==> src/rtl/seg_pkg.sv <==
// Shared constants and helpers for the scrolling 7-segment driver.
// Segment patterns are active-low {g,f,e,d,c,b,a}.
package seg_pkg;

  localparam logic [6:0] SEG_BLANK = 7'h7F;
  localparam logic [6:0] SEG_A     = 7'b0001000;
  localparam logic [6:0] SEG_D     = 7'b0100001;
  localparam logic [6:0] SEG_V     = 7'b1100011;
  localparam logic [6:0] SEG_I     = 7'b1111011;
  localparam logic [6:0] SEG_X     = 7'b0001001;

  // Counter/index width that never collapses to zero bits.
  function automatic int seg_width(input int n);
    return (n < 2) ? 1 : $clog2(n);
  endfunction

endpackage

==> src/rtl/seg_scroll_mux_if.sv <==
// Message-buffer write port for seg_scroll_mux.
// Handshake: wr_en is the valid qualifier; the buffer is always ready, so every edge with wr_en=1 completes one write.
interface seg_wr_if #(
  parameter int MSG_LEN = 16
);
  import seg_pkg::*;

  localparam int AW = seg_width(MSG_LEN);

  logic          wr_en;
  logic [AW-1:0] wr_addr;
  logic [6:0]    wr_data;

  modport master (output wr_en, output wr_addr, output wr_data);
  modport slave  (input  wr_en, input  wr_addr, input  wr_data);

endinterface

==> src/rtl/seg_scroll_mux_tick_divider.sv <==
// Modulo-DIV counter with a one-cycle tick on its last count.
// clr wins over run and suppresses the tick of that cycle.
module tick_divider
  import seg_pkg::*;
#(
  parameter  int DIV = 4,
  localparam int CW  = seg_width(DIV)
) (
  input  logic          clk,
  input  logic          rst_n,
  input  logic          run,
  input  logic          clr,
  output logic [CW-1:0] count,
  output logic          tick
);

  localparam logic [CW-1:0] LAST = CW'(DIV - 1);

  logic [CW-1:0] count_d, count_q;

  assign tick  = run && !clr && (count_q == LAST);
  assign count = count_q;

  always_comb begin
    count_d = count_q;
    if (clr) begin
      count_d = '0;
    end else if (run) begin
      count_d = (count_q == LAST) ? '0 : count_q + 1'b1;
    end
  end

  always_ff @(posedge clk or negedge rst_n) begin
    if (!rst_n) count_q <= '0;
    else        count_q <= count_d;
  end

endmodule

==> src/rtl/seg_scroll_mux.sv <==
// Scanning common-anode 7-segment driver with message buffer and scrolling window.
// Optional macro SEG_DIM_EN adds a 4-bit brightness input gating the anodes with a PWM.
module seg_scroll_mux
  import seg_pkg::*;
#(
  parameter int N_DIGITS   = 8,
  parameter int MSG_LEN    = 16,
  parameter int SCAN_DIV   = 100000,
  parameter int SCROLL_DIV = 50000000
) (
  input  logic                clk,
  input  logic                rst_n,
  input  logic                enable,
  input  logic                scroll_en,
  input  logic                scroll_rst,
`ifdef SEG_DIM_EN
  input  logic [3:0]          brightness,
`endif
  seg_wr_if.slave             wr,
  output logic [6:0]          segmentos,
  output logic [N_DIGITS-1:0] anodos,
  output logic                scroll_wrap
);

  localparam int AW = seg_width(MSG_LEN);
  localparam int DW = seg_width(N_DIGITS);
  localparam int SW = seg_width(SCAN_DIV);
  localparam int RW = seg_width(SCROLL_DIV);
  localparam logic [AW-1:0] MSG_LAST  = AW'(MSG_LEN - 1);
  localparam logic [AW:0]   MSG_LEN_X = (AW + 1)'(MSG_LEN);
  localparam logic [DW-1:0] DIG_LAST  = DW'(N_DIGITS - 1);

  generate
    if (MSG_LEN < N_DIGITS) begin : g_bad_len
      $error("seg_scroll_mux: MSG_LEN must be >= N_DIGITS");
    end
  endgenerate

  logic [SW-1:0]       scan_cnt;
  logic                scan_tick;
  logic [RW-1:0]       unused_scroll_cnt;
  logic                scroll_tick;
  logic [6:0]          msg_d [MSG_LEN];
  logic [6:0]          msg_q [MSG_LEN];
  logic [DW-1:0]       digit_idx_d, digit_idx_q;
  logic [AW-1:0]       offset_d, offset_q;
  logic                scroll_wrap_d, scroll_wrap_q;
  logic [N_DIGITS-1:0] anodos_d, anodos_q;
  logic [6:0]          segmentos_d, segmentos_q;
  logic [AW:0]         char_sum;
  logic [AW-1:0]       char_idx;
  logic                drive;

  tick_divider #(.DIV(SCAN_DIV)) u_scan_div (
    .clk   (clk),
    .rst_n (rst_n),
    .run   (enable),
    .clr   (!enable),
    .count (scan_cnt),
    .tick  (scan_tick)
  );

  tick_divider #(.DIV(SCROLL_DIV)) u_scroll_div (
    .clk   (clk),
    .rst_n (rst_n),
    .run   (enable && scroll_en),
    .clr   (scroll_rst),
    .count (unused_scroll_cnt),
    .tick  (scroll_tick)
  );

`ifdef SEG_DIM_EN
  logic [3:0] pwm_q;

  always_ff @(posedge clk or negedge rst_n) begin
    if (!rst_n) pwm_q <= 4'd0;
    else        pwm_q <= pwm_q + 4'd1;
  end

  assign drive = enable && (scan_cnt != '0) && (pwm_q < brightness);
`else
  assign drive = enable && (scan_cnt != '0);
`endif

  always_comb begin
    msg_d = msg_q;
    if (wr.wr_en && (wr.wr_addr <= MSG_LAST)) begin
      msg_d[wr.wr_addr] = wr.wr_data;
    end

    digit_idx_d = digit_idx_q;
    if (!enable) begin
      digit_idx_d = '0;
    end else if (scan_tick) begin
      digit_idx_d = (digit_idx_q == DIG_LAST) ? '0 : digit_idx_q + 1'b1;
    end

    offset_d      = offset_q;
    scroll_wrap_d = 1'b0;
    if (scroll_rst) begin
      offset_d = '0;
    end else if (scroll_tick) begin
      offset_d      = (offset_q == MSG_LAST) ? '0 : offset_q + 1'b1;
      scroll_wrap_d = (offset_q == MSG_LAST);
    end

    // offset + digit never exceeds 2*MSG_LEN-2, so one subtract is a full modulo.
    char_sum = {1'b0, offset_q} + (AW + 1)'(digit_idx_q);
    if (char_sum >= MSG_LEN_X) char_sum = char_sum - MSG_LEN_X;
    char_idx = char_sum[AW-1:0];

    anodos_d    = '1;
    segmentos_d = SEG_BLANK;
    if (drive) begin
      for (int i = 0; i < N_DIGITS; i++) begin
        if (DW'(i) == digit_idx_q) anodos_d[N_DIGITS-1-i] = 1'b0;
      end
      segmentos_d = msg_q[char_idx];
    end
  end

  always_ff @(posedge clk or negedge rst_n) begin
    if (!rst_n) begin
      for (int i = 0; i < MSG_LEN; i++) msg_q[i] <= SEG_BLANK;
      digit_idx_q   <= '0;
      offset_q      <= '0;
      scroll_wrap_q <= 1'b0;
      anodos_q      <= '1;
      segmentos_q   <= SEG_BLANK;
    end else begin
      msg_q         <= msg_d;
      digit_idx_q   <= digit_idx_d;
      offset_q      <= offset_d;
      scroll_wrap_q <= scroll_wrap_d;
      anodos_q      <= anodos_d;
      segmentos_q   <= segmentos_d;
    end
  end

  assign anodos      = anodos_q;
  assign segmentos   = segmentos_q;
  assign scroll_wrap = scroll_wrap_q;

endmodule

==> src/flat_wrapper.sv <==
// flat-port wrapper written by rule: the top's interface ports become plain ports
module seg_scroll_mux_flat import seg_pkg::*;
#(
  parameter int N_DIGITS   = 8,
  parameter int MSG_LEN    = 16,
  parameter int SCAN_DIV   = 100000,
  parameter int SCROLL_DIV = 50000000
)
  (clk, rst_n, enable, scroll_en, scroll_rst, segmentos, anodos, scroll_wrap, wr_wr_en, wr_wr_addr, wr_wr_data);
  seg_wr_if #(.MSG_LEN(MSG_LEN)) wr_i ();
  input  logic clk;
  input  logic rst_n;
  input  logic enable;
  input  logic scroll_en;
  input  logic scroll_rst;
  output logic [6:0] segmentos;
  output logic [N_DIGITS-1:0] anodos;
  output logic scroll_wrap;
  input wire logic [$bits(wr_i.wr_en)-1:0] wr_wr_en;
  input wire logic [$bits(wr_i.wr_addr)-1:0] wr_wr_addr;
  input wire logic [$bits(wr_i.wr_data)-1:0] wr_wr_data;
  assign wr_i.wr_en = wr_wr_en;
  assign wr_i.wr_addr = wr_wr_addr;
  assign wr_i.wr_data = wr_wr_data;
  seg_scroll_mux #(.N_DIGITS(N_DIGITS), .MSG_LEN(MSG_LEN), .SCAN_DIV(SCAN_DIV), .SCROLL_DIV(SCROLL_DIV)) u_core (.clk(clk), .rst_n(rst_n), .enable(enable), .scroll_en(scroll_en), .scroll_rst(scroll_rst), .wr(wr_i), .segmentos(segmentos), .anodos(anodos), .scroll_wrap(scroll_wrap));
endmodule
==> config.mk <==
export PLATFORM = ihp-sg13g2
export DESIGN_NAME = seg_scroll_mux_flat
export DESIGN_NICKNAME = d
export VERILOG_FILES = /design/src/rtl/seg_pkg.sv /design/src/rtl/seg_scroll_mux_if.sv /design/src/rtl/seg_scroll_mux_tick_divider.sv /design/src/rtl/seg_scroll_mux.sv /design/src/flat_wrapper.sv
export SDC_FILE = /design/constraint.sdc
export NUM_CORES = 1
export LEC_CHECK = 0
export ABC_AREA = 1
export BUFFER_PORTS_ARGS = -buffer_cell sg13g2_buf_2
export CAP_MARGIN = 15
export CELL_PAD_IN_SITES_DETAIL_PLACEMENT = 1
export CELL_PAD_IN_SITES_GLOBAL_PLACEMENT = 1
export CORE_ASPECT_RATIO = 0.8
export CORE_UTILIZATION = 53
export CTS_CLUSTER_SIZE = 4
export DETAILED_ROUTE_END_ITERATION = 8
export GPL_TIMING_DRIVEN = 0
export PLACE_DENSITY_LB_ADDON = 0.05
export SLEW_MARGIN = 40
export SYNTH_ARGS = -nofsm -noshare
export SYNTH_HDL_FRONTEND = slang
export SYNTH_SLANG_ARGS = --single-unit
==> constraint.sdc <==
create_clock -name clk -period 3.2 [get_ports clk]
set_input_delay 0.32 -clock clk [delete_from_list [all_inputs] [get_ports clk]]
set_output_delay 0.32 -clock clk [all_outputs]
set_load 0.1 [all_outputs]
==> ihp-sg13g2_excerpts/config.mk <==
# Some lines of ihp-sg13g2/config.mk
# A value set with ?= is a default, which the design's own settings replace.
export DONT_USE_CELLS += \
sg13g2_lgcp_1 \
sg13g2_sighold \
sg13g2_slgcp_1 \
sg13g2_dfrbp_2
export CORE_MARGIN ?= 17.5
export PLACE_DENSITY ?= 0.65
export MIN_ROUTING_LAYER    ?= Metal2
export MAX_ROUTING_LAYER    ?= Metal5
==> ihp-sg13g2_excerpts/tech.lef <==
# Some lines of ihp-sg13g2/lef/sg13g2_tech.lef
LAYER Metal2
  TYPE ROUTING ;
  DIRECTION VERTICAL ;
  PITCH 0.48 ;
  WIDTH 0.20 ;
END Metal2
LAYER Metal3
  TYPE ROUTING ;
  DIRECTION HORIZONTAL ;
  PITCH 0.42 ;
  WIDTH 0.20 ;
END Metal3
LAYER Metal4
  TYPE ROUTING ;
  DIRECTION VERTICAL ;
  PITCH 0.48 ;
  WIDTH 0.20 ;
END Metal4
LAYER Metal5
  TYPE ROUTING ;
  DIRECTION HORIZONTAL ;
  PITCH 0.42 ;
  WIDTH 0.20 ;
END Metal5
# Some lines of ihp-sg13g2/lef/sg13g2_stdcell.lef
SITE CoreSite
  CLASS CORE ;
  SIZE 0.48 BY 3.78 ;
END CoreSite
==> ihp-sg13g2_excerpts/setRC.tcl <==
# Some lines of ihp-sg13g2/setRC.tcl
# kohm/um and pF/um, for estimates until the routed wires are extracted.
set_layer_rc -layer Metal2 -resistance 2.53519E-03 -capacitance 1.69121E-04
set_layer_rc -layer Metal3 -resistance 1.54329E-03 -capacitance 1.82832E-04
set_layer_rc -layer Metal4 -resistance 6.31424E-04 -capacitance 1.66454E-04
set_layer_rc -layer Metal5 -resistance 6.84051E-04 -capacitance 8.57431E-05
set_wire_rc -signal -resistance 2.07259E-03 -capacitance 1.73072E-04
set_wire_rc -clock -resistance 2.48603E-03 -capacitance 1.44812E-04
==> ihp-sg13g2_excerpts/cells.lib <==
/* Parts of the Liberty data used for synthesis and timing (excerpt, values as in the source).
   Cells: for some kinds of gate, the type with the most instances after synthesis. Some cells of
   the worst setup path after synthesis are included. Some of that path's arcs have their delay
   table, with only the index points near the path's slews and loads. Of an arc's conditions, only
   those that set its delay on the path are kept. Everything else is left out. */
/* ihp-sg13g2/lib/sg13g2_stdcell_typ_1p20V_25C.lib */
library (sg13g2_stdcell_typ_1p20V_25C) {
  delay_model : table_lookup;
  capacitive_load_unit (1,pf);
  leakage_power_unit : "1pW";
  time_unit : "1ns";
  voltage_unit : "1V";
  input_threshold_pct_fall : 50;
  input_threshold_pct_rise : 50;
  nom_temperature : 25;
  nom_voltage : 1.2;
  output_threshold_pct_fall : 50;
  output_threshold_pct_rise : 50;
  slew_lower_threshold_pct_fall : 20;
  slew_lower_threshold_pct_rise : 20;
  slew_upper_threshold_pct_fall : 80;
  slew_upper_threshold_pct_rise : 80;
  operating_conditions (sg13g2_stdcell_typ_1p20V_25C) {
    process : 1;
    temperature : 25;
    voltage : 1.2;
  }
  lu_table_template (TIMING_DELAY_7x7ds1) {
    variable_1 : input_net_transition;
    variable_2 : total_output_net_capacitance;
  }
  cell (sg13g2_a21oi_1) {
    area : 9.072;
    cell_leakage_power : 114.477;
    pin (Y) {
      direction : "output";
      function : "!((A1*A2)+B1)";
    }
    pin (A1) {
      direction : "input";
      capacitance : 0.00301392;
    }
    pin (A2) {
      direction : "input";
      capacitance : 0.00304949;
    }
    pin (B1) {
      direction : "input";
      capacitance : 0.00287829;
    }
  }
  cell (sg13g2_a22oi_1) {
    area : 10.8486;
    pin (Y) {
      direction : "output";
      function : "!((A1*A2)+(B1*B2))";
      timing () {
        related_pin : "B2";
        timing_sense : negative_unate;
        timing_type : combinational;
        when : "(A1 * !A2)";
        cell_rise (TIMING_DELAY_7x7ds1) {
          index_1 ("0.0186, 0.0966");
          index_2 ("0.001, 0.0234");
          values ( \
            "0.0488768, 0.181292", \
            "0.0767183, 0.216653" \
          );
        }
      }
    }
    pin (A1) {
      direction : "input";
      capacitance : 0.00310361;
    }
    pin (A2) {
      direction : "input";
      capacitance : 0.00309569;
    }
    pin (B1) {
      direction : "input";
      capacitance : 0.00303787;
    }
    pin (B2) {
      direction : "input";
      capacitance : 0.00301539;
    }
  }
  cell (sg13g2_buf_2) {
    area : 9.072;
    pin (X) {
      direction : "output";
      function : "A";
      timing () {
        related_pin : "A";
        timing_sense : positive_unate;
        timing_type : combinational;
        cell_rise (TIMING_DELAY_7x7ds1) {
          index_1 ("0.0186, 0.0966");
          index_2 ("0.001, 0.0468");
          values ( \
            "0.0560683, 0.126202", \
            "0.0935084, 0.164723" \
          );
        }
      }
    }
    pin (A) {
      direction : "input";
      capacitance : 0.00261926;
    }
  }
  cell (sg13g2_dfrbpq_1) {
    area : 48.9888;
    cell_leakage_power : 510.516;
    pin (Q) {
      direction : "output";
      function : "IQ";
    }
    pin (CLK) {
      direction : "input";
      capacitance : 0.00276968;
    }
    pin (D) {
      direction : "input";
      capacitance : 0.00141962;
    }
    pin (RESET_B) {
      direction : "input";
      capacitance : 0.00508666;
    }
    ff (IQ,IQN) {
      clear : "RESET_B'";
      clocked_on : "CLK";
      next_state : "D";
    }
  }
  cell (sg13g2_inv_1) {
    area : 5.4432;
    pin (Y) {
      direction : "output";
      function : "!(A)";
      timing () {
        related_pin : "A";
        timing_sense : negative_unate;
        timing_type : combinational;
        cell_rise (TIMING_DELAY_7x7ds1) {
          index_1 ("0.0186, 0.0966, 0.174");
          index_2 ("0.001, 0.0234");
          values ( \
            "0.0205647, 0.0848969", \
            "0.0398334, 0.127379", \
            "0.0494593, 0.16103" \
          );
        }
      }
    }
    pin (A) {
      direction : "input";
      capacitance : 0.00286745;
    }
  }
  cell (sg13g2_inv_2) {
    area : 7.2576;
    pin (Y) {
      direction : "output";
      function : "!(A)";
      timing () {
        related_pin : "A";
        timing_sense : negative_unate;
        timing_type : combinational;
        cell_rise (TIMING_DELAY_7x7ds1) {
          index_1 ("0.0966, 0.174");
          index_2 ("0.001, 0.0468, 0.078");
          values ( \
            "0.0336635, 0.126716, 0.171697", \
            "0.0413265, 0.160105, 0.210484" \
          );
        }
      }
    }
    pin (A) {
      direction : "input";
      capacitance : 0.00567488;
    }
  }
  cell (sg13g2_nand2_1) {
    area : 7.2576;
    cell_leakage_power : 81.2456;
    pin (Y) {
      direction : "output";
      function : "!(A*B)";
      timing () {
        related_pin : "A";
        timing_sense : negative_unate;
        timing_type : combinational;
        cell_fall (TIMING_DELAY_7x7ds1) {
          index_1 ("0.0186, 0.0966, 0.174, 0.3294");
          index_2 ("0.001, 0.0234");
          values ( \
            "0.0301493, 0.124142", \
            "0.0529312, 0.165599", \
            "0.0657727, 0.201198", \
            "0.083334, 0.257155" \
          );
        }
      }
      timing () {
        related_pin : "B";
        timing_sense : negative_unate;
        timing_type : combinational;
        cell_fall (TIMING_DELAY_7x7ds1) {
          index_1 ("0.0186, 0.0966, 0.174");
          index_2 ("0.001, 0.0234, 0.039");
          values ( \
            "0.0350609, 0.128175, 0.191859", \
            "0.0596944, 0.16506, 0.229528", \
            "0.0739712, 0.196359, 0.264002" \
          );
        }
      }
    }
    pin (A) {
      direction : "input";
      capacitance : 0.00288593;
    }
    pin (B) {
      direction : "input";
      capacitance : 0.00297812;
    }
  }
  cell (sg13g2_nor2_1) {
    area : 7.2576;
    cell_leakage_power : 82.9235;
    pin (Y) {
      direction : "output";
      function : "!(A+B)";
      timing () {
        related_pin : "B";
        timing_sense : negative_unate;
        timing_type : combinational;
        cell_fall (TIMING_DELAY_7x7ds1) {
          index_1 ("0.0186, 0.0966");
          index_2 ("0.001, 0.0234, 0.039");
          values ( \
            "0.0219387, 0.0737406, 0.108211", \
            "0.0431965, 0.119781, 0.157191" \
          );
        }
      }
    }
    pin (A) {
      direction : "input";
      capacitance : 0.00304068;
    }
    pin (B) {
      direction : "input";
      capacitance : 0.00291906;
    }
  }
  cell (sg13g2_o21ai_1) {
    area : 9.072;
    cell_leakage_power : 126.64;
    pin (Y) {
      direction : "output";
      function : "!((A1+A2)*B1)";
    }
    pin (A1) {
      direction : "input";
      capacitance : 0.00337155;
    }
    pin (A2) {
      direction : "input";
      capacitance : 0.0033406;
    }
    pin (B1) {
      direction : "input";
      capacitance : 0.00320963;
    }
  }
}
After elaboration in Yosys (flattened, before gate mapping)
Cells that the tools add are included.
{"block": "word_totals", "in_bits": 17, "output_inout_bits": 16, "register_bits": 178, "wordCells": 88}
{"block": "op_classes", "addsub": 6, "n_mux": 30, "n_eq_ne": 12, "n_lt_le_gt_ge": 4, "n_bitwise": 2, "n_reduce_logical": 11}
{"cell": "bitwise mux 112 bit", "n": 1}
{"cell": "2-to-1 mux 26 bit", "n": 3}
{"cell": "2-to-1 mux 17 bit", "n": 2}
{"cell": "binary-select mux 7 bit (select 4 bit)", "n": 1}
{"cell": "demux 7 bit (select 4 bit)", "n": 1}
{"cell": "2-to-1 mux 7 bit", "n": 4}
{"cell": "adder 26 x 1 -> 26 bit (second input constant)", "n": 1}
{"cell": "equality test 26 bit (second input constant)", "n": 1}
{"cell": "adder 17 x 1 -> 17 bit (second input constant)", "n": 1}
{"cell": "equality test 17 bit (second input constant)", "n": 1}
{"cell": "nonzero test 17 bit", "n": 1}
{"cell": "2-to-1 mux 4 bit", "n": 4}
{"cell": "greater-or-equal comparator 5 bit (second input constant)", "n": 3}
{"cell": "equality test 3 bit (first input constant)", "n": 4}
{"cell": "2-to-1 mux 1 bit", "n": 10}
{"cell": "NOT 4 -> 5 bit", "n": 2}
{"cell": "2-to-1 mux 3 bit", "n": 3}
{"cell": "2-to-1 mux 8 bit", "n": 1}
{"cell": "equality test 2 x 3 -> 1 bit (first input constant)", "n": 2}
{"cell": "logical AND 1 bit", "n": 6}
{"cell": "adder 4 x 3 -> 5 bit", "n": 1}
{"cell": "less-than comparator 5 x 1 -> 1 bit (second input constant)", "n": 1}
{"cell": "adder 4 x 1 -> 4 bit (second input constant)", "n": 1}
{"cell": "equality test 4 bit (second input constant)", "n": 1}
{"cell": "other kinds (8)", "n": 9}

Logic depth before layout (Yosys ltp)
{"block": "logic_depth", "word_depth": 8, "depth_mapped": 12, "ltp_nobuf": 11}

By module
Synthesis repeated with hierarchy kept, for this count alone.
{"block": "hier_totals", "cells_unflattened": 1166, "area_unflattened_um2": 16830.3}
{"mod": "seg_scroll_mux", "seq_area_each_um2": 6613.5, "cells_per_inst": 884, "area_each_um2": 12708.0, "n_inst": 1}
{"mod": "tick_divider (u_core.u_scroll_div)", "seq_area_each_um2": 1273.7, "cells_per_inst": 169, "area_each_um2": 2465.8, "n_inst": 1}
{"mod": "tick_divider (u_core.u_scan_div)", "seq_area_each_um2": 832.8, "cells_per_inst": 113, "area_each_um2": 1656.5, "n_inst": 1}

Worst setup path after synthesis
No wires, ideal clock.
{"block": "synth_path", "path_type": "input port to flip-flop", "startpoint": "in enable", "endpoint": "reg u_core.offset_q[3]", "arrival_ns": 1.257, "path_stages": 10, "path_slack_ns": 1.816, "path_buffers": 2, "required_time_ns": 3.073, "setup_ns": 0.127, "cell_sequence": "buf_2 -> nand2_1 -> inv_2 -> nor2_1 -> inv_1 -> buf_2 -> nand2_1 -> inv_1 -> nand2_1 -> a22oi_1"}
{"block": "synth_between", "elab_chain_cells": 4}
{"element": "from (decl)", "line_no": "flat_wrapper.sv:13", "rtl": "input logic enable;"}
{"element": "logical AND 1 bit", "line_no": "seg_scroll_mux.sv:66", "rtl": ".run (enable && scroll_en),"}
{"element": "logical AND 1 bit (2 in a row)", "line_no": "seg_scroll_mux_tick_divider.sv:21", "rtl": "assign tick = run && !clr && (count_q == LAST);"}
{"element": "nonzero test 2 bit (no source line)"}
{"element": "to (signal assigned)", "line_no": "seg_scroll_mux.sv:133", "rtl": "offset_q <= offset_d;"}
{"element": "to (decl)", "line_no": "seg_scroll_mux.sv:46", "rtl": "logic [AW-1:0] offset_d, offset_q;"}
No other way between the ends.
A chain may end at the register's enable or synchronous reset.

Worst setup path after layout
{"block": "layout_path", "startpoint": "reg u_core.digit_idx_q[0]", "endpoint": "reg u_core.segmentos_q[1], in the netlist u_core.segmentos[1]"}
{"block": "layout_between", "elab_chain_cells": 8, "elab_cells_between_ends": 9, "cone_classes": "add/sub: 2; order compare: 1; mux: 5; bitwise: 1"}
{"element": "from (decl)", "line_no": "seg_scroll_mux.sv:45", "rtl": "logic [DW-1:0] digit_idx_d, digit_idx_q;"}
{"element": "from (signal assigned)", "line_no": "seg_scroll_mux.sv:132", "rtl": "digit_idx_q <= digit_idx_d;"}
{"element": "adder 4 x 3 -> 5 bit (*)", "line_no": "seg_scroll_mux.sv:108", "rtl": "char_sum = {1'b0, offset_q} + (AW + 1)'(digit_idx_q);"}
{"element": "subtractor 4 x 1 -> 4 bit or greater-or-equal comparator 5 bit (tied branches)", "line_no": "seg_scroll_mux.sv:109", "rtl": "if (char_sum >= MSG_LEN_X) char_sum = char_sum - MSG_LEN_X;"}
{"element": "2-to-1 mux 4 bit (*)", "line_no": "seg_scroll_mux.sv:109"}
{"element": "NOT 4 -> 5 bit (not written as such) (*)", "line_no": "seg_scroll_mux.sv:118", "rtl": "segmentos_d = msg_q[char_idx];"}
{"element": "binary-select mux 7 bit (select 4 bit) (*)", "line_no": "seg_scroll_mux.sv:118"}
{"element": "2-to-1 mux 7 bit (not written as such) (*) (2 in a row)", "line_no": "seg_scroll_mux.sv:118"}
{"element": "2-to-1 mux 7 bit (*)", "line_no": "seg_scroll_mux.sv:114", "rtl": "if (drive) begin"}
{"element": "to (signal assigned)", "line_no": "seg_scroll_mux.sv:136", "rtl": "segmentos_q <= segmentos_d;"}
{"element": "to (decl)", "line_no": "seg_scroll_mux.sv:49", "rtl": "logic [6:0] segmentos_d, segmentos_q;"}
Mark *: on every way between the ends. The rest lies on a longest branch, timed or not. The select of a mux whose other input is x is not followed.

The excerpt's cells in the synthesized netlist
{"lib_cell": "o21ai_1", "n": 182, "total_area_um2": 1651.1}
{"lib_cell": "dfrbpq_1", "n": 178, "total_area_um2": 8720.0}
{"lib_cell": "nand2_1", "n": 146, "total_area_um2": 1059.6}
{"lib_cell": "nor2_1", "n": 93, "total_area_um2": 675.0}
{"lib_cell": "a21oi_1", "n": 71, "total_area_um2": 644.1}
{"lib_cell": "inv_1", "n": 69, "total_area_um2": 375.6}
{"lib_cell": "buf_2", "n": 5, "total_area_um2": 45.4}
{"lib_cell": "inv_2", "n": 2, "total_area_um2": 14.5}
{"lib_cell": "a22oi_1", "n": 1, "total_area_um2": 10.8}
{"lib_cell": "types not in the excerpt (17)", "n": 262, "total_area_um2": 2404.1}
{"lib_cell": "all cells", "n": 1009, "total_area_um2": 15600.2}

Worst setup path after synthesis, arc by arc
No wires, ideal clock.
{"block": "synth_launch", "path_type": "input port to flip-flop", "input_arrival_ns": 0.3200}
{"lib_cell": "buf_2", "arc": "A -> X", "edge_in_out": "rise -> rise", "input_slew_ns": 0.0000, "output_load_pF": 0.0186, "cell_delay_ns": 0.0741}
{"lib_cell": "nand2_1", "arc": "A -> Y", "edge_in_out": "rise -> fall", "input_slew_ns": 0.0487, "output_load_pF": 0.0148, "cell_delay_ns": 0.1011}
{"lib_cell": "inv_2", "arc": "A -> Y", "edge_in_out": "fall -> rise", "input_slew_ns": 0.0970, "output_load_pF": 0.0235, "cell_delay_ns": 0.0794}
{"lib_cell": "nor2_1", "arc": "B -> Y", "edge_in_out": "rise -> fall", "input_slew_ns": 0.0666, "output_load_pF": 0.0206, "cell_delay_ns": 0.0935}
{"lib_cell": "inv_1", "arc": "A -> Y", "edge_in_out": "fall -> rise", "input_slew_ns": 0.0780, "output_load_pF": 0.0089, "cell_delay_ns": 0.0640}
{"lib_cell": "buf_2", "arc": "A -> X", "edge_in_out": "rise -> rise", "input_slew_ns": 0.0544, "output_load_pF": 0.0318, "cell_delay_ns": 0.1207}
{"lib_cell": "nand2_1", "arc": "B -> Y", "edge_in_out": "rise -> fall", "input_slew_ns": 0.0755, "output_load_pF": 0.0237, "cell_delay_ns": 0.1565}
{"lib_cell": "inv_1", "arc": "A -> Y", "edge_in_out": "fall -> rise", "input_slew_ns": 0.1446, "output_load_pF": 0.0180, "cell_delay_ns": 0.1233}
{"lib_cell": "nand2_1", "arc": "A -> Y", "edge_in_out": "rise -> fall", "input_slew_ns": 0.1008, "output_load_pF": 0.0030, "cell_delay_ns": 0.0636}
{"lib_cell": "a22oi_1", "arc": "B2 -> Y", "edge_in_out": "fall -> rise", "input_slew_ns": 0.0448, "output_load_pF": 0.0014, "cell_delay_ns": 0.0607}
{"block": "synth_path_end", "arrival_ns": 1.2569, "required_time_ns": 3.0729, "path_slack_ns": 1.8161}

==> flow_metrics.py <==
metrics = {
    "critical_path": {
        "end_kind": "register",
        "worstSetupStartpointType": "register",
        "cpMostUsedCell": "buf_1",
        "crit_chain": "buf_1, xnor2_1, buf_1, buf_1, buf_1, buf_2, buf_1, buf_2, buf_1, nand2b_1, o21ai_1, a21oi_1, o21ai_1, a21oi_1",
        "critical_path_arrival_ns": 2.67,
        "critPathRequiredTime_ns": 3.43,
        "crit_buf_inv": 8,
        "critPathMaxFanout": 8,
        "cpMaxStageDelayCell": "buf_1",
        "cp_top_family": "buffers and inverters",
        "crit_type": "register to register",
        "max_stage_delay_ns": 0.24,
    },
    "placed_design": {
        "post-place-ws_ns": 0.8055,
        "dp_hpwl_mm": 26.68,
        "io_buffers": 23,
        "gp_congestion": 0.4498,
    },
    "routing": {
        "wl_per_cell_microns": 29.76,
        "drt-initial-drc-count": 382,
        "firstDrtPassIters": 4,
        "wl_metal2_mm": 16.77,
        "wirelength_mm": 34.94,
        "num_vias": 7397,
        "viasPerCell": 6.301,
        "route.metal3.wl_mm": 17.72,
        "drc_errors": 0,
        "wl_metal4_microns": 446,
        "ant_nets": 0,
    },
    "logic_synthesis": {
        "synthesis.nets": 1026,
        "ys_types": 26,
        "muxShareOfSynthArea": 0,
        "syn-cell-area_sq_um": 15600,
        "synth_area_leader_cell": "dfrbpq_1",
        "yosys-top-cells-count": "182 x o21ai_1, 178 x dfrbpq_1, 146 x nand2_1, 93 x nor2_1, 71 x a21oi_1",
        "netlist.area_leader.share": 0.5590,
        "avgSynthCellArea_sq_um": 15.46,
        "synth-seq-area-share": 0.5590,
        "synth_most_common_cell": "o21ai_1",
        "synth_simple_gate_area_frac": 0.2304,
        "synth_comb_area_leader": "simple AND/OR/NAND/NOR gates",
        "syn_inst": 1009,
        "synth-xor-area-share": 0.005583,
        "synth_seq_cells": 178,
        "ys_top_cells_by_area": "dfrbpq_1 56%, o21ai_1 11%, nand2_1 6.8%",
        "synth-warning-count": 1,
        "yosys_most_used_dff": "dfrbpq_1",
        "synth_compound_area_frac": 0.1488,
    },
    "grt": {
        "grt_pass1_wl_mm": 54.63,
        "antenna_found_initial": 0,
        "grt_overflow": 0,
        "grt_util_all_layers": 0.1105,
        "grt_pass1_vias": 8036,
        "grt_max_degree": 17,
    },
    "sta": {
        "max_freq_mhz": 409.8,
        "layout_setup_ws_ns": 0.7600,
        "finalSetupTns_ns": 0,
        "min_period_ns": 2.440,
        "max_slew_margin": 0.7854,
        "fin_crit_sh": 0.7625,
        "setup_viol": 0,
        "holdWs_ns": 0.1679,
        "hold_viol": 0,
        "maxSlewViolCount": 0,
        "clock_skew_ns": 0.004657,
        "fanout_violations": 1,
        "rsz0062_at_grt": "no",
        "worstMarginPinSlew_ns": 0.5380,
    },
    "clock_network": {
        "cts.sinks": 178,
        "tritoncts": "built",
        "clockBufferDepth": 3,
        "clk_pin_slew_ns": 0.03,
        "cts_root_buf": "buf_8",
        "holdBufCountCts": 0,
        "post-cts-setup-buffers": 0,
        "clock_latency_ns": 0.37,
        "h-tree-depth": 5,
        "cts_resized": 0,
        "numCtsBuffers": 49,
    },
    "power": {
        "power_frac_clock": 0.345,
        "p_sw_mw": 1.269,
        "internal-power_mw": 5.179,
        "seq_power_share": 0.546,
        "leakage_nw": 671.4,
        "pwr-share-comb": 0.108,
        "irDropWorstVdd_v": 0.005432,
        "power_density_nw_per_um2": 359.0,
        "swShare": 0.1967,
    },
    "floorplan": {
        "ios": 33,
        "fp.dieH_microns": 188.5,
        "taps": 0,
        "row_count": 40,
        "dieArea_sq_um": 42740,
        "die_w_microns": 226.8,
        "core-area_sq_um": 28960,
        "start_util": 0.5387,
    },
    "outcome": {
        "violations": "max-fanout violations",
        "outcome": "finished with violations",
    },
    "finish": {
        "finalNetCount": 1179,
        "syn_to_final_growth_pct": 15.14,
        "num_antenna_cells": 0,
        "drive_gt1_frac": 0.07325,
    },
    "worst_hold_path": {
        "hold_class": "input port to register",
    },
    "job": {
        "drv_cap": 0,
    },
}
-- cell usage in the layout (no fill, tap or decap) --
master and instances:
nor3_2 4, buf_8 33, dfrbpq_1 178, a221oi_1 1, nor2b_1 41, and2_1 10
inv_2 2, nor3_1 41, a22oi_1 1, o21ai_1 182, nand2_1 146, nand2_2 1
and3_1 5, buf_1 138, nor2_1 93, buf_4 1, a21oi_1 71, xor2_1 2
buf_2 28, inv_1 83, nand4_1 11, buf_16 16, nor4_1 7, nand3b_1 2
xnor2_1 4, nor2_2 1, nand3_1 12, nand2b_1 60
-- cells by family (layout without fill, tap and decap cells) --
family / count (synthesis) / count (layout)
AND/OR/NAND/NOR: 434 / 434
AO/OA/AOI/OAI: 255 / 255
flip-flops: 178 / 178
buffers and inverters: 136 / 301
XOR/XNOR: 6 / 6
-- registers in the layout, indices dropped and copies added (netlist names) --
name / cells
u_core.scroll_wrap: 1
u_core.msg_q: 112
u_core.segmentos: 7
u_core.u_scan_div.count: 17
u_core.digit_idx_q: 3
u_core.u_scroll_div.count: 26
u_core.offset_q: 4
u_core.anodos: 8
-- metrics by stage --
step	instances	utilization	instance area, sq um	total power, mW
floorplan	1009	-	15600	3.961
global placement	1032	0.5459	15810	4.180
global route	1174	0.6203	17960	6.651
detailed placement	1111	0.5657	16380	4.226
finish	1174	0.6203	17960	6.449
CTS	1174	0.6203	17960	6.449
-- worst paths after layout --
| path | from | endpoint | slack (ns) | cells past startpoint |
|---|---|---|---|---|
| setup / recovery | u_core.digit_idx_q[0] | u_core.segmentos[1] | 0.76 | 14 |
| hold / removal | enable | u_core.digit_idx_q[0] | 0.17 | 3 |
| max in group asynchronous | rst_n | u_core.msg_q[22] | 2.09 | 5 |
| hold reg to reg | u_core.u_scan_div.count[0] | u_core.u_scan_div.count[0] | 0.29 | 1 |
| min in group asynchronous | rst_n | u_core.u_scroll_div.count[6] | 0.51 | 3 |
| setup reg to reg | u_core.digit_idx_q[0] | u_core.segmentos[1] | 0.76 | 14 |
-- area by class of cell --
| cell class | instances | area [sq um] |
|---|---|---|
| Fill cell | 1895 | 11000 |
| Sequential cell | 178 | 8720 |
| Multi-Input combinational cell | 695 | 6002 |
| Clock buffer | 49 | 1504 |
| Timing Repair Buffer | 102 | 782.0 |
| Buffer | 65 | 488.1 |
| Inverter | 71 | 390.1 |
| Clock inverter | 14 | 76.20 |
-- power by group through the flow --
stage               logic [mW]  registers, mW  clock network, mW
finish                   0.697           3.52               2.23
detailed placement       0.681           3.54                  0
floorplan                0.451           3.51                  0
global route             0.771           3.55               2.33
CTS                      0.689           3.52               2.24
global placement         0.627           3.55                  0
-- worst min-delay path, stage by stage --
cell and delay [ns]:
buf_2 0.10, o21ai_1 0.05, a21oi_1 0.03
-- layer usage --
metal	vias to the layer above	part of all wire	GRT usage
Metal1	3785	-	-
Metal2	3520	0.48	0.2416
Metal3	92	0.51	0.2029
Metal4	0	0.013	0
Metal5	-	0	0
(Power assumes the default switching activity.)
